===== config.mk =====
export PLATFORM = asap7
export DESIGN_NAME = mem_port_arbiter
export DESIGN_NICKNAME = d
export VERILOG_FILES = /design/src/rtl/mem_port_arbiter.sv
export SDC_FILE = /design/constraint.sdc
export NUM_CORES = 1
export LEC_CHECK = 0
export ABC_CLOCK_PERIOD_IN_PS = 355
export BUFFER_PORTS_ARGS = -buffer_cell BUFx2_ASAP7_75t_R
export CAP_MARGIN = 20
export CORE_UTILIZATION = 45
export CORNER = TC
export CTS_BUF_LIST = BUFx4_ASAP7_75t_R BUFx8_ASAP7_75t_R
export DETAILED_ROUTE_END_ITERATION = 10
export PLACE_DENSITY = 0.77
export SYNTH_ARGS = -nofsm -noshare
export SYNTH_HDL_FRONTEND = slang
export SYNTH_SLANG_ARGS = --single-unit

===== constraint.sdc =====
# times in ps, capacitances in fF
create_clock -name clk1 -period 355 [get_ports clk1]
set_input_delay 53.25 -clock clk1 [delete_from_list [all_inputs] [get_ports clk1]]
set_output_delay 53.25 -clock clk1 [all_outputs]
set_load 5 [all_outputs]

===== src/rtl/mem_port_arbiter.sv =====
`timescale 1ns/1ps
// Single-port memory arbiter for IF / DM / LD with starvation promotion and a loader burst lock.
// Optional grant statistics outputs are built when MEM_ARB_STATS_EN is defined.
module mem_port_arbiter #(
   parameter int AW         = 10,
   parameter int DW         = 32,
   parameter int STARVE_MAX = 4
) (
   input  logic          clk1,
   input  logic          rst_n,
   input  logic          halted,
   input  logic          if_req,
   input  logic          dm_req,
   input  logic          ld_req,
   input  logic          dm_we,
   input  logic          ld_we,
   input  logic [AW-1:0] if_addr,
   input  logic [AW-1:0] dm_addr,
   input  logic [AW-1:0] ld_addr,
   input  logic [DW-1:0] dm_wdata,
   input  logic [DW-1:0] ld_wdata,
   input  logic          ld_lock,
   output logic          if_gnt,
   output logic          dm_gnt,
   output logic          ld_gnt,
   output logic          if_rvalid,
   output logic          dm_rvalid,
   output logic          ld_rvalid,
   output logic [DW-1:0] rdata,
   output logic          mem_en,
   output logic          mem_we,
   output logic [AW-1:0] mem_addr,
   output logic [DW-1:0] mem_wdata,
   input  logic [DW-1:0] mem_rdata
`ifdef MEM_ARB_STATS_EN
   ,
   output logic [31:0]   stat_if_cnt,
   output logic [31:0]   stat_dm_cnt,
   output logic [31:0]   stat_ld_cnt
`endif
);

   localparam logic [3:0] SMAX = 4'(STARVE_MAX);

   localparam logic [1:0] TAG_NONE = 2'd0;
   localparam logic [1:0] TAG_IF   = 2'd1;
   localparam logic [1:0] TAG_DM   = 2'd2;
   localparam logic [1:0] TAG_LD   = 2'd3;

   logic          if_eff;
   logic [3:0]    if_cnt_q, if_cnt_d;
   logic [3:0]    dm_cnt_q, dm_cnt_d;
   logic [3:0]    ld_cnt_q, ld_cnt_d;
   logic          lock_q, lock_d;
   logic          mem_en_q, mem_en_d;
   logic          mem_we_q, mem_we_d;
   logic [AW-1:0] mem_addr_q, mem_addr_d;
   logic [DW-1:0] mem_wdata_q, mem_wdata_d;
   logic [1:0]    tag_q, tag_d;
   logic [2:0]    rvalid_q, rvalid_d;

   function automatic logic [3:0] next_cnt(input logic req, input logic gnt, input logic [3:0] cnt);
      if (!req || gnt)
         return '0;
      else if (cnt == SMAX)
         return cnt;
      else
         return cnt + 4'd1;
   endfunction

   assign if_eff = if_req & ~halted;

   // Grants are forced low while reset is asserted since they are combinational.
   always_comb begin
      if_gnt = 1'b0;
      dm_gnt = 1'b0;
      ld_gnt = 1'b0;
      if (!rst_n) begin
         if_gnt = 1'b0;
      end else if (lock_q) begin
         ld_gnt = ld_req;
      end else if (dm_req && dm_cnt_q == SMAX) begin
         dm_gnt = 1'b1;
      end else if (if_eff && if_cnt_q == SMAX) begin
         if_gnt = 1'b1;
      end else if (ld_req && ld_cnt_q == SMAX) begin
         ld_gnt = 1'b1;
      end else if (dm_req) begin
         dm_gnt = 1'b1;
      end else if (if_eff) begin
         if_gnt = 1'b1;
      end else if (ld_req) begin
         ld_gnt = 1'b1;
      end
   end

   always_comb begin
      if_cnt_d = next_cnt(if_eff, if_gnt, if_cnt_q);
      dm_cnt_d = next_cnt(dm_req, dm_gnt, dm_cnt_q);
      ld_cnt_d = next_cnt(ld_req, ld_gnt, ld_cnt_q);
      if (!ld_lock)
         lock_d = 1'b0;
      else if (ld_gnt)
         lock_d = 1'b1;
      else
         lock_d = lock_q;
   end

   always_comb begin
      mem_en_d    = if_gnt | dm_gnt | ld_gnt;
      mem_we_d    = 1'b0;
      mem_addr_d  = mem_addr_q;
      mem_wdata_d = mem_wdata_q;
      tag_d       = TAG_NONE;
      if (if_gnt) begin
         mem_addr_d = if_addr;
         tag_d      = TAG_IF;
      end else if (dm_gnt) begin
         mem_we_d    = dm_we;
         mem_addr_d  = dm_addr;
         mem_wdata_d = dm_wdata;
         tag_d       = TAG_DM;
      end else if (ld_gnt) begin
         mem_we_d    = ld_we;
         mem_addr_d  = ld_addr;
         mem_wdata_d = ld_wdata;
         tag_d       = TAG_LD;
      end
   end

   // Read data arrives from the memory one cycle after the strobe; steer the valid to the tagged owner.
   always_comb begin
      rvalid_d = '0;
      if (mem_en_q && !mem_we_q) begin
         case (tag_q)
            TAG_IF:  rvalid_d = 3'b100;
            TAG_DM:  rvalid_d = 3'b010;
            TAG_LD:  rvalid_d = 3'b001;
            default: rvalid_d = '0;
         endcase
      end
   end

   always_ff @(posedge clk1 or negedge rst_n) begin
      if (!rst_n) begin
         if_cnt_q    <= '0;
         dm_cnt_q    <= '0;
         ld_cnt_q    <= '0;
         lock_q      <= 1'b0;
         mem_en_q    <= 1'b0;
         mem_we_q    <= 1'b0;
         mem_addr_q  <= '0;
         mem_wdata_q <= '0;
         tag_q       <= TAG_NONE;
         rvalid_q    <= '0;
      end else begin
         if_cnt_q    <= if_cnt_d;
         dm_cnt_q    <= dm_cnt_d;
         ld_cnt_q    <= ld_cnt_d;
         lock_q      <= lock_d;
         mem_en_q    <= mem_en_d;
         mem_we_q    <= mem_we_d;
         mem_addr_q  <= mem_addr_d;
         mem_wdata_q <= mem_wdata_d;
         tag_q       <= tag_d;
         rvalid_q    <= rvalid_d;
      end
   end

   assign mem_en    = mem_en_q;
   assign mem_we    = mem_we_q;
   assign mem_addr  = mem_addr_q;
   assign mem_wdata = mem_wdata_q;
   assign if_rvalid = rvalid_q[2];
   assign dm_rvalid = rvalid_q[1];
   assign ld_rvalid = rvalid_q[0];
   assign rdata     = (|rvalid_q) ? mem_rdata : '0;

`ifdef MEM_ARB_STATS_EN
   logic [31:0] st_if_q, st_dm_q, st_ld_q;

   always_ff @(posedge clk1 or negedge rst_n) begin
      if (!rst_n) begin
         st_if_q <= '0;
         st_dm_q <= '0;
         st_ld_q <= '0;
      end else begin
         if (if_gnt && st_if_q != '1) st_if_q <= st_if_q + 32'd1;
         if (dm_gnt && st_dm_q != '1) st_dm_q <= st_dm_q + 32'd1;
         if (ld_gnt && st_ld_q != '1) st_ld_q <= st_ld_q + 32'd1;
      end
   end

   assign stat_if_cnt = st_if_q;
   assign stat_dm_cnt = st_dm_q;
   assign stat_ld_cnt = st_ld_q;
`endif

endmodule

===== asap7_excerpts/config.mk =====
# From asap7/config.mk (excerpt)
# The design's config.mk overrides what is set with ?=.
export DONT_USE_CELLS          = *x1p*_ASAP7* *xp*_ASAP7*
export DONT_USE_CELLS          += SDF* ICG*
export IO_PLACER_H             ?= M4
export IO_PLACER_V             ?= M5
export PLACE_DENSITY ?= 0.60
export MIN_ROUTING_LAYER       ?= M2
export MIN_CLK_ROUTING_LAYER   ?= M4
export MAX_ROUTING_LAYER       ?= M7

===== asap7_excerpts/tech.lef =====
# From asap7/lef/asap7_tech_1x_201209.lef (excerpt)
LAYER M2
  TYPE ROUTING ;
  DIRECTION HORIZONTAL ;
  WIDTH 0.018 ;
  PITCH 0.045 0.036 ;
END M2
LAYER M3
  TYPE ROUTING ;
  DIRECTION VERTICAL ;
  PITCH 0.036 ;
  WIDTH 0.018 ;
END M3
LAYER M4
  TYPE ROUTING ;
  DIRECTION HORIZONTAL ;
  PITCH 0.048 ;
  WIDTH 0.024 ;
END M4
LAYER M5
  TYPE ROUTING ;
  DIRECTION VERTICAL ;
  PITCH 0.048 ;
  WIDTH 0.024 ;
END M5
LAYER M6
  TYPE ROUTING ;
  DIRECTION HORIZONTAL ;
  PITCH 0.064 ;
  WIDTH 0.032 ;
END M6
LAYER M7
  TYPE ROUTING ;
  DIRECTION VERTICAL ;
  PITCH 0.064 ;
  WIDTH 0.032 ;
  TYPE ROUTING ;
  DIRECTION VERTICAL ;
END M7
# From asap7/lef/asap7sc7p5t_28_R_1x_220121a.lef (excerpt)
SITE asap7sc7p5t
  CLASS CORE ;
  SIZE 0.054 BY 0.270 ;
END asap7sc7p5t

===== asap7_excerpts/setRC.tcl =====
# From asap7/setRC.tcl (excerpt)
# Resistance in kohm and capacitance in fF, per um of wire. Final timing uses extracted values instead.
set_layer_rc -layer M2 -resistance 4.62311E-02 -capacitance 1.84542E-01
set_layer_rc -layer M3 -resistance 3.63251E-02 -capacitance 1.53955E-01
set_layer_rc -layer M4 -resistance 2.03083E-02 -capacitance 1.89434E-01
set_layer_rc -layer M5 -resistance 1.93005E-02 -capacitance 1.71593E-01
set_layer_rc -layer M6 -resistance 1.18619E-02 -capacitance 1.76146E-01
set_layer_rc -layer M7 -resistance 1.25311E-02 -capacitance 1.47030E-01
set_wire_rc -signal -resistance 3.23151E-02 -capacitance 1.73323E-01
set_wire_rc -clock -resistance 5.13971E-02 -capacitance 1.44549E-01

===== asap7_excerpts/cells.lib =====
/* Parts of the Liberty data used for synthesis and timing (excerpt, values as in the source). It
   holds, for a selection of cell families, the type with the most total area after synthesis. It
   also covers part of the worst setup path after layout. Delay tables are given for some arcs of
   that path, cut to the rows and columns near its slews and loads. Units and nominal conditions,
   the same in each file, are given once. Everything else is left out. */
/* asap7/lib/NLDM/asap7sc7p5t_AO_RVT_TT_nldm_211120.lib.gz */
library (asap7sc7p5t_AO_RVT_TT_nldm_211120) {
  delay_model : table_lookup;
  capacitive_load_unit (1,ff);
  leakage_power_unit : "1pW";
  time_unit : "1ps";
  voltage_unit : "1V";
  input_threshold_pct_fall : 50;
  input_threshold_pct_rise : 50;
  nom_temperature : 25;
  nom_voltage : 0.7;
  output_threshold_pct_fall : 50;
  output_threshold_pct_rise : 50;
  slew_lower_threshold_pct_fall : 10;
  slew_lower_threshold_pct_rise : 10;
  slew_upper_threshold_pct_fall : 90;
  slew_upper_threshold_pct_rise : 90;
  operating_conditions (PVT_0P7V_25C) {
    process : 1;
    temperature : 25;
    voltage : 0.7;
  }
  lu_table_template (delay_template_7x7_x1) {
    variable_1 : input_net_transition;
    variable_2 : total_output_net_capacitance;
  }
  cell (AOI21x1_ASAP7_75t_R) {
    area : 0.11664;
    pin (Y) {
      direction : output;
      function : "(!A1 * !B) + (!A2 * !B)";
      max_capacitance : 23.04;
      timing () {
        related_pin : "A1";
        timing_sense : negative_unate;
        timing_type : combinational;
        cell_rise (delay_template_7x7_x1) {
          index_1 ("20, 40");
          index_2 ("1.44, 2.88");
          values ( \
            "16.4899, 22.2574", \
            "20.1967, 27.066" \
          );
        }
      }
    }
    pin (A1) {
      direction : input;
      capacitance : 1.11252;
    }
    pin (A2) {
      direction : input;
      capacitance : 0.963289;
    }
    pin (B) {
      direction : input;
      capacitance : 1.13437;
    }
  }
}
/* asap7/lib/NLDM/asap7sc7p5t_INVBUF_RVT_TT_nldm_220122.lib.gz */
library (asap7sc7p5t_INVBUF_RVT_TT_nldm_211120) {
  lu_table_template (delay_template_7x7_x1) {
    variable_1 : input_net_transition;
    variable_2 : total_output_net_capacitance;
  }
  cell (BUFx12f_ASAP7_75t_R) {
    area : 0.26244;
    pin (Y) {
      direction : output;
      function : "A";
      max_capacitance : 368.64;
      timing () {
        related_pin : "A";
        timing_sense : positive_unate;
        timing_type : combinational;
        cell_fall (delay_template_7x7_x1) {
          index_1 ("20, 40, 80");
          index_2 ("5.76, 11.52");
          values ( \
            "21.6225, 23.9807", \
            "27.5888, 30.0249", \
            "35.7581, 38.3931" \
          );
        }
      }
    }
    pin (A) {
      direction : input;
      capacitance : 2.34288;
    }
  }
  cell (INVx11_ASAP7_75t_R) {
    area : 0.18954;
    pin (Y) {
      direction : output;
      function : "!A";
      max_capacitance : 368.64;
      timing () {
        related_pin : "A";
        timing_sense : negative_unate;
        timing_type : combinational;
        cell_fall (delay_template_7x7_x1) {
          index_1 ("10, 20, 40, 80");
          index_2 ("5.76, 11.52, 23.04, 46.08");
          values ( \
            "7.12822, 9.21762, 12.8783, 19.9134", \
            "9.15879, 11.9788, 16.2305, 23.4386", \
            "11.8262, 15.628, 21.5337, 30.3719", \
            "15.1239, 20.4676, 28.4725, 40.4175" \
          );
        }
      }
    }
    pin (A) {
      direction : input;
      capacitance : 6.33283;
    }
  }
  cell (INVx1_ASAP7_75t_R) {
    area : 0.04374;
    leakage_power () {
      value : 51.1588;
    }
    pin (Y) {
      direction : output;
      function : "!A";
      max_capacitance : 46.08;
    }
    pin (A) {
      direction : input;
      capacitance : 0.619928;
    }
  }
}
/* asap7/lib/NLDM/asap7sc7p5t_OA_RVT_TT_nldm_211120.lib.gz */
library (asap7sc7p5t_OA_RVT_TT_nldm_211120) {
  cell (OA21x2_ASAP7_75t_R) {
    area : 0.10206;
    leakage_power () {
      value : 177.822;
    }
    pin (Y) {
      direction : output;
      function : "(A1 * B) + (A2 * B)";
      max_capacitance : 92.16;
    }
    pin (A1) {
      direction : input;
      capacitance : 0.554684;
    }
    pin (A2) {
      direction : input;
      capacitance : 0.584891;
    }
    pin (B) {
      direction : input;
      capacitance : 0.572654;
    }
  }
}
/* asap7/lib/NLDM/asap7sc7p5t_SEQ_RVT_TT_nldm_220123.lib */
library (asap7sc7p5t_SEQ_RVT_TT_nldm_220123) {
  cell (DFFASRHQNx1_ASAP7_75t_R) {
    area : 0.37908;
    leakage_power () {
      value : 288.555;
    }
    pin (QN) {
      direction : output;
      function : "IQN";
      max_capacitance : 46.08;
    }
    pin (CLK) {
      direction : input;
      capacitance : 0.462899;
    }
    pin (D) {
      direction : input;
      capacitance : 0.561679;
    }
    pin (RESETN) {
      direction : input;
      capacitance : 0.73979;
    }
    pin (SETN) {
      direction : input;
      capacitance : 1.07945;
    }
    ff (IQN,IQNN) {
      clear : "!SETN";
      clocked_on : "CLK";
      next_state : "!D";
      preset : "!RESETN";
    }
  }
}
/* asap7/lib/NLDM/asap7sc7p5t_SIMPLE_RVT_TT_nldm_211120.lib.gz */
library (asap7sc7p5t_SIMPLE_RVT_TT_nldm_211120) {
  lu_table_template (delay_template_7x7_x1) {
    variable_1 : input_net_transition;
    variable_2 : total_output_net_capacitance;
  }
  cell (AND2x2_ASAP7_75t_R) {
    area : 0.08748;
    leakage_power () {
      value : 149.786;
    }
    pin (Y) {
      direction : output;
      function : "(A * B)";
      max_capacitance : 92.16;
    }
    pin (A) {
      direction : input;
      capacitance : 0.483326;
    }
    pin (B) {
      direction : input;
      capacitance : 0.526322;
    }
  }
  cell (OR3x1_ASAP7_75t_R) {
    area : 0.08748;
    leakage_power () {
      value : 98.7865;
    }
    pin (Y) {
      direction : output;
      function : "(A) + (B) + (C)";
      max_capacitance : 46.08;
    }
    pin (A) {
      direction : input;
      capacitance : 0.591509;
    }
    pin (B) {
      direction : input;
      capacitance : 0.553062;
    }
    pin (C) {
      direction : input;
      capacitance : 0.553348;
    }
  }
  cell (OR5x1_ASAP7_75t_R) {
    area : 0.11664;
    pin (Y) {
      direction : output;
      function : "(A) + (B) + (C) + (D) + (E)";
      max_capacitance : 46.08;
      timing () {
        related_pin : "C";
        timing_sense : positive_unate;
        timing_type : combinational;
        cell_fall (delay_template_7x7_x1) {
          index_1 ("10, 20");
          index_2 ("2.88, 5.76");
          values ( \
            "55.9246, 67.7961", \
            "57.9767, 69.8347" \
          );
        }
      }
    }
    pin (A) {
      direction : input;
      capacitance : 0.516661;
    }
    pin (B) {
      direction : input;
      capacitance : 0.469667;
    }
    pin (C) {
      direction : input;
      capacitance : 0.468006;
    }
    pin (D) {
      direction : input;
      capacitance : 0.468636;
    }
    pin (E) {
      direction : input;
      capacitance : 0.505944;
    }
  }
}

# ---- Word-level counts from Yosys, hierarchy flattened
# Cells that the tools add are included.
dict set report classes {
  n_addsub 3
  eq_ne 10
  muxes 43
  bitwise_logic 5
  reduce_logical 15
}
# operator count
set ops {}
lappend ops {{2-to-1 mux 32 bit} 3}
lappend ops {{2-to-1 mux 10 bit} 3}
lappend ops {{2-to-1 mux 1 bit} 26}
lappend ops {{2-to-1 mux 4 bit} 6}
lappend ops {{adder 4 x 1 -> 4 bit (second input constant)} 3}
lappend ops {{equality test 4 x 3 -> 1 bit (second input constant)} 3}
lappend ops {{case mux 3 bit (3 select lines)} 1}
lappend ops {{2-to-1 mux 2 bit} 3}
lappend ops {{inequality test 2 bit (second input constant)} 3}
lappend ops {{equality test 2 bit (second input constant)} 2}
lappend ops {{logical AND 1 bit} 4}
lappend ops {{logical NOT 1 bit} 4}
lappend ops {{logical OR 1 bit} 3}
lappend ops {{2-to-1 mux 3 bit} 1}
lappend ops {{nonzero test 3 bit} 1}
lappend ops {{OR reduction 3 bit} 1}
lappend ops {{equality test 2 x 1 -> 1 bit (second input constant)} 1}
lappend ops {{inequality test 2 x 1 -> 1 bit (second input constant)} 1}
lappend ops {{NOT 1 bit} 2}
lappend ops {{OR 1 bit} 2}
lappend ops {{AND reduction 2 bit} 1}
lappend ops {{nonzero test 2 bit} 1}
lappend ops {{bitwise AND 1 bit} 1}
dict set report word_totals {
  reg_bits 62
  inputBits 135
}

# ---- Longest topological paths before layout
dict set report depth {
  ltp_word 12
  mapped_depth 9
  depth_no_buf 8
}

# ---- Worst setup path after synthesis
# Ideal clock, no wire load.
dict set report synth_timing {
  kind {reg-to-output}
  startpoint {reg ld_cnt_q[0]}
  endpoint {out if_gnt}
  arrival_time_ps 269.6
  path_slack_ps 32.2
  path_stages_with_launch 8
  path_buffers 2
  path_cell_list {DFFASRHQNx1 INVx1 OR4x1 NAND3x1 AO21x1 BUFx2 BUFx2 INVx1}
}
dict set report synth_between {
  elab_chain_cells 7
}
# element line
set synth_rtl {}
lappend synth_rtl {{from (decl)} 53} ;# logic [3:0] ld_cnt_q, ld_cnt_d;
lappend synth_rtl {{from (signal assigned)} 159} ;# ld_cnt_q <= ld_cnt_d;
lappend synth_rtl {{equality test 4 x 3 -> 1 bit} 86} ;# end else if (ld_req && ld_cnt_q == SMAX) begin
lappend synth_rtl {{logical AND 1 bit} 86}
lappend synth_rtl {{2-to-1 mux 1 bit} 86}
lappend synth_rtl {{2-to-1 mux 1 bit} 84} ;# end else if (if_eff && if_cnt_q == SMAX) begin
lappend synth_rtl {{2-to-1 mux 1 bit} 82} ;# end else if (dm_req && dm_cnt_q == SMAX) begin
lappend synth_rtl {{2-to-1 mux 1 bit} 80} ;# end else if (lock_q) begin
lappend synth_rtl {{2-to-1 mux 1 bit} 78} ;# if (!rst_n) begin
lappend synth_rtl {{to (decl)} 23} ;# output logic if_gnt,
# Every way passes these cells.

# ---- Worst setup path in the final report
dict set report layout_timing {
  startpoint {reg if_cnt_q[3]}
  endpoint {out ld_gnt}
}
dict set report layout_between {
  elab_chain_cells 6
}
# element line
set layout_rtl {}
lappend layout_rtl {{from (decl)} 51} ;# logic [3:0] if_cnt_q, if_cnt_d;
lappend layout_rtl {{from (signal assigned)} 157} ;# if_cnt_q <= if_cnt_d;
lappend layout_rtl {{equality test 4 x 3 -> 1 bit} 84}
lappend layout_rtl {{logical AND 1 bit} 84}
lappend layout_rtl {{2-to-1 mux 1 bit} 84}
lappend layout_rtl {{2-to-1 mux 1 bit} 82}
lappend layout_rtl {{2-to-1 mux 1 bit} 80}
lappend layout_rtl {{2-to-1 mux 1 bit} 78}
lappend layout_rtl {{to (decl)} 25} ;# output logic ld_gnt,
# Every way passes these cells.

# ---- The excerpt's cells in the synthesized netlist
# cell_type count total_area_um2
set synth_cells_by_type {}
lappend synth_cells_by_type {DFFASRHQNx1 62 23.503}
lappend synth_cells_by_type {OA21x2 64 6.532}
lappend synth_cells_by_type {AND2x2 46 4.024}
lappend synth_cells_by_type {OR3x1 36 3.149}
lappend synth_cells_by_type {INVx1 60 2.624}
lappend synth_cells_by_type {AOI21x1 11 1.283}
lappend synth_cells_by_type {BUFx12f 1 0.262}
lappend synth_cells_by_type {OR5x1 1 0.117}
lappend synth_cells_by_type {{other types (22)} 124 13.122}
lappend synth_cells_by_type {total 405 54.617}

# ---- Cell delays on the worst setup path of the routed design
# Extracted parasitics: loads include the wires, and delays are computed at the effective capacitance, not at the whole load.
dict set report layout_path_start {
  kind {reg-to-output}
  launch_clk_at_ps 61.9
}
# cell_type pins edges input_wire_delay_ps input_slew_ps fanout load_cap_fF cell_delay_ps
set layout_path_arcs {}
lappend layout_path_arcs {DFFASRHQNx1 CLK->QN rise->rise 0.0 21.9 2 2.00 65.3}
lappend layout_path_arcs {NAND2x1 B->Y rise->fall 0.2 31.9 1 0.54 10.9}
lappend layout_path_arcs {OR5x1 C->Y fall->fall 0.0 12.1 4 3.15 57.4}
lappend layout_path_arcs {AOI21x1 A1->Y fall->rise 0.2 34.2 2 1.83 20.8}
lappend layout_path_arcs {OR2x6 B->Y rise->rise 0.1 25.4 5 9.57 31.8}
lappend layout_path_arcs {INVx11 A->Y rise->fall 2.0 22.5 26 21.93 11.4}
lappend layout_path_arcs {BUFx12f A->Y fall->fall 9.7 38.6 1 5.14 26.8}
dict set report layout_capture {
  arrival_time_ps 299.2
  required_time_ps 301.8
  path_slack_ps 2.6
}

==> flow_summary.yaml <==
outcome:
  status: "complete, no violations"
routing:
  m4WireLength_um: 201
  drt_iter0_drc: 80
  drc: 0
  ant_nets: 0
  via_per_inst: 6.204
  wirelength_m2_um: 488
  avgRoutedWirePerCell_um: 1.857
  vias: 4858
  m3_length_um: 653
  drt_pass1_iterations: 3
  routed_wl_um: 1454
sta:
  worst_pin_slew_ps: 105.1
  max_freq_ghz: 2.838
  hold_violations: 0
  timing.final.crit_share_pct: 99.27
  fin_setup_tns_ps: 0
  finalSetupViolCount: 0
  drv_slew: 0
  post-route-min-period_ps: 352.4
  max-slew-margin-rel_pct: 67.16
  fin_skew_ps: 4.314
  rsz0062_at_grt: "yes"
  fin_hold_ws_ps: 9.016
die:
  ioPinCount: 217
  dieArea_sq_um: 169.4
  start_util_pct: 46.13
  coreArea_sq_um: 118.4
  fp-row-count: 40
  fp.dieH_um: 13.02
  die_w_um: 13.02
cells_and_area:
  register_area_sq_um: 23.50
  nets: 833
  diodes: 0
  fin_util_pct: 65.58
  design_area_sq_um: 77.64
  multiInputGateArea_sq_um: 25.86
  fillCellCount: 655
  drive_gt1_share_pct: 59.46
  syn2layout_area_growth_pct: 42.15
logic_synthesis:
  postSynthCellCount: 405
  avgSynthCellArea_sq_um: 0.1349
  yosys_warnings: 1
  seq_area_frac_synth_pct: 43.03
  synth-seq-cells: 62
  synthDistinctLibCells: 30
  netlist_area_sq_um: 54.62
worst_setup_path:
  slowest_delay_ps: 65
  cp_max_fo: 26
  worstSetupPathType: "register to primary output"
  endpoint_kind: "primary output"
  critPathTopFamily: "simple AND/OR/NAND/NOR gates"
  crit_chain: "NAND2x1, OR5x1, AOI21x1, OR2x6, INVx11, BUFx12f"
  cp_num_buf_inv: 2
  cp.arrival_ps: 299
  slowest_stage: "DFFASRHQNx1"
  cp.required_ps: 302
  worst_setup_path_start_kind: "register"
clocking:
  htree_levels: 3
  clock-sinks: 62
  cts_root_buf: "BUFx4"
  cts_tree: "built"
  clk_path_buf_depth: 2
  clk_latency_ps: 62
  path_clk_slew_ps: 22
  cts_inserted_buffers: 9
  cts.hold.buffers_added: 0
power_and_ir_drop:
  power.leakage_nw: 63.57
  vdd.ir_drop.worst_mv: 4.449
  power-per-cell-area_mw_per_mm2: 8182
global_route:
  grt_max_degree: 37
  grtUsageTotal_pct: 10.39
  grt_pass1_wl_um: 2249
  grt-ovfl-total: 0
  grt_pass1_vias: 4695
place:
  numPortBuffers: 216
  gp_congestion: 0.5623
  place_area_sq_um: 74.08
  post-dp-hpwl_um: 1133
min_path:
  hp-class: "input pin to register"
job:
  drv_cap: 0
## stage by stage
stage	worst slack [ps]	power (mW)	std cells
floorplan	32.19	0.4106	466
global placement	28.54	0.4894	749
detailed placement	22.42	0.4909	749
CTS	0.7203	0.6336	770
global route	-10.12	0.6563	783
finish	2.592	0.6352	783
## cell usage after synthesis
cell / number / area, sq um
AND2x2: 46 / 4.024
AND3x1: 10 / 0.8748
AND3x4: 1 / 0.2041
AND4x1: 6 / 0.6124
AO21x1: 4 / 0.3499
AO22x1: 1 / 0.1312
AO31x2: 1 / 0.2333
AOI21x1: 11 / 1.283
AOI221x1: 10 / 2.041
BUFx12f: 1 / 0.2624
BUFx2: 14 / 1.021
BUFx3: 5 / 0.4374
BUFx4f: 2 / 0.2333
BUFx6f: 4 / 0.5832
DFFASRHQNx1: 62 / 23.50
INVx1: 60 / 2.624
INVx2: 1 / 0.05832
INVx5: 1 / 0.1021
NAND2x1: 7 / 0.6124
NAND3x1: 1 / 0.1604
NOR2x1: 10 / 0.8748
OA211x2: 1 / 0.1166
OA21x2: 64 / 6.532
OAI21x1: 4 / 0.4666
OR2x2: 32 / 2.799
OR3x1: 36 / 3.149
OR4x1: 2 / 0.2041
OR5x1: 1 / 0.1166
TIEHIx1: 1 / 0.04374
XOR2x2: 6 / 0.9623
## power breakdown
part	internal, mW	switching [mW]
Combinational	0.122	0.148
Sequential	0.208	0.0141
Clock	0.0682	0.0741
## placed cells by master (no fill, tap or decap), drive strengths merged
cell | netlist | routed
OR4 | 2 | 2
NAND3 | 1 | 1
DFFASRHQN | 62 | 62
NOR2 | 10 | 10
INV | 62 | 66
AOI21 | 11 | 11
BUF | 26 | 259
TIEHI | 1 | 62
AND2 | 46 | 46
AO21 | 4 | 4
XOR2 | 6 | 6
OR5 | 1 | 1
AO31 | 1 | 1
OR2 | 32 | 32
AO22 | 1 | 1
OR3 | 36 | 36
OA211 | 1 | 1
AND4 | 6 | 6
OA21 | 64 | 64
OAI21 | 4 | 4
AND3 | 11 | 11
NAND2 | 7 | 7
AOI221 | 10 | 10
## worst reg2reg max path, delay by kind of cell, from the launching register on
kind	cells	stage delay, ps
and+or+nand+nor	4	140
DFF	1	66
buffers and inverters	3	60
AOI/OAI and AO/OA	2	58
## state kept, by name, summed over array words and instances, names as in the netlist
register	cells
if_cnt_q	4
mem_en	1
tag_q	2
mem_we	1
mem_wdata	32
lock_q	1
dm_cnt_q	4
mem_addr	10
ld_cnt_q	4
rvalid_q	3
## timing repair
item | in CTS | in global routing
endpoints found under the setup margin | 27 | 3
pin swaps | 2 | 6
resized for setup | 8 | 5
setup buffers | 5 | 13
## logic make-up (layout without fill, tap and decap cells)
family                    Yosys count  count (layout)  share of synthesized area [%]
DFF                                62              62                          43.03
AOI/OAI and AO/OA                  96              96                          20.42
buffers and inverters              88             325                          9.744
other                               1              62                        0.08009
xor gates and xnor gates            6               6                          1.762
and+or+nand+nor                   152             152                          24.96
## metal layers
metal,vias up,share of wire (%),GRT usage [%]
M1,1839,-,-
M2,2466,34,22.05
M3,420,45,19.95
M4,130,14,4.714
M5,3,7.4,4.721
M6,0,0.21,0
M7,-,0,0
## final timing paths
kind                                    startpoint                         to  slack [ps]  cells after the start
max                        if_cnt_q[3]$_DFFE_PN0P_                     ld_gnt           3                      6
min                                        ld_lock         lock_q$_DFFE_PN0P_           9                      2
max reg2reg                ld_cnt_q[3]$_DFFE_PN0P_    mem_addr[1]$_DFFE_PN0P_          22                      9
min reg2reg                mem_addr[2]$_DFFE_PN0P_    mem_addr[2]$_DFFE_PN0P_          66                      1
max in group asynchronous                    rst_n  mem_wdata[29]$_DFFE_PN0P_         297                      2
min in group asynchronous                    rst_n         lock_q$_DFFE_PN0P_          22                      2
## layout make-up
type                       instances  area share [%]
multi-input combinational        254           33.31
sequential                        62           30.27
timing repair buffer             247           24.19
inverter                          62           3.718
tie                               62           3.493
tap                               80           3.005
clock buffer                      12           1.671
clock inverter                     4          0.3380
(Power assumes the default switching activity.)
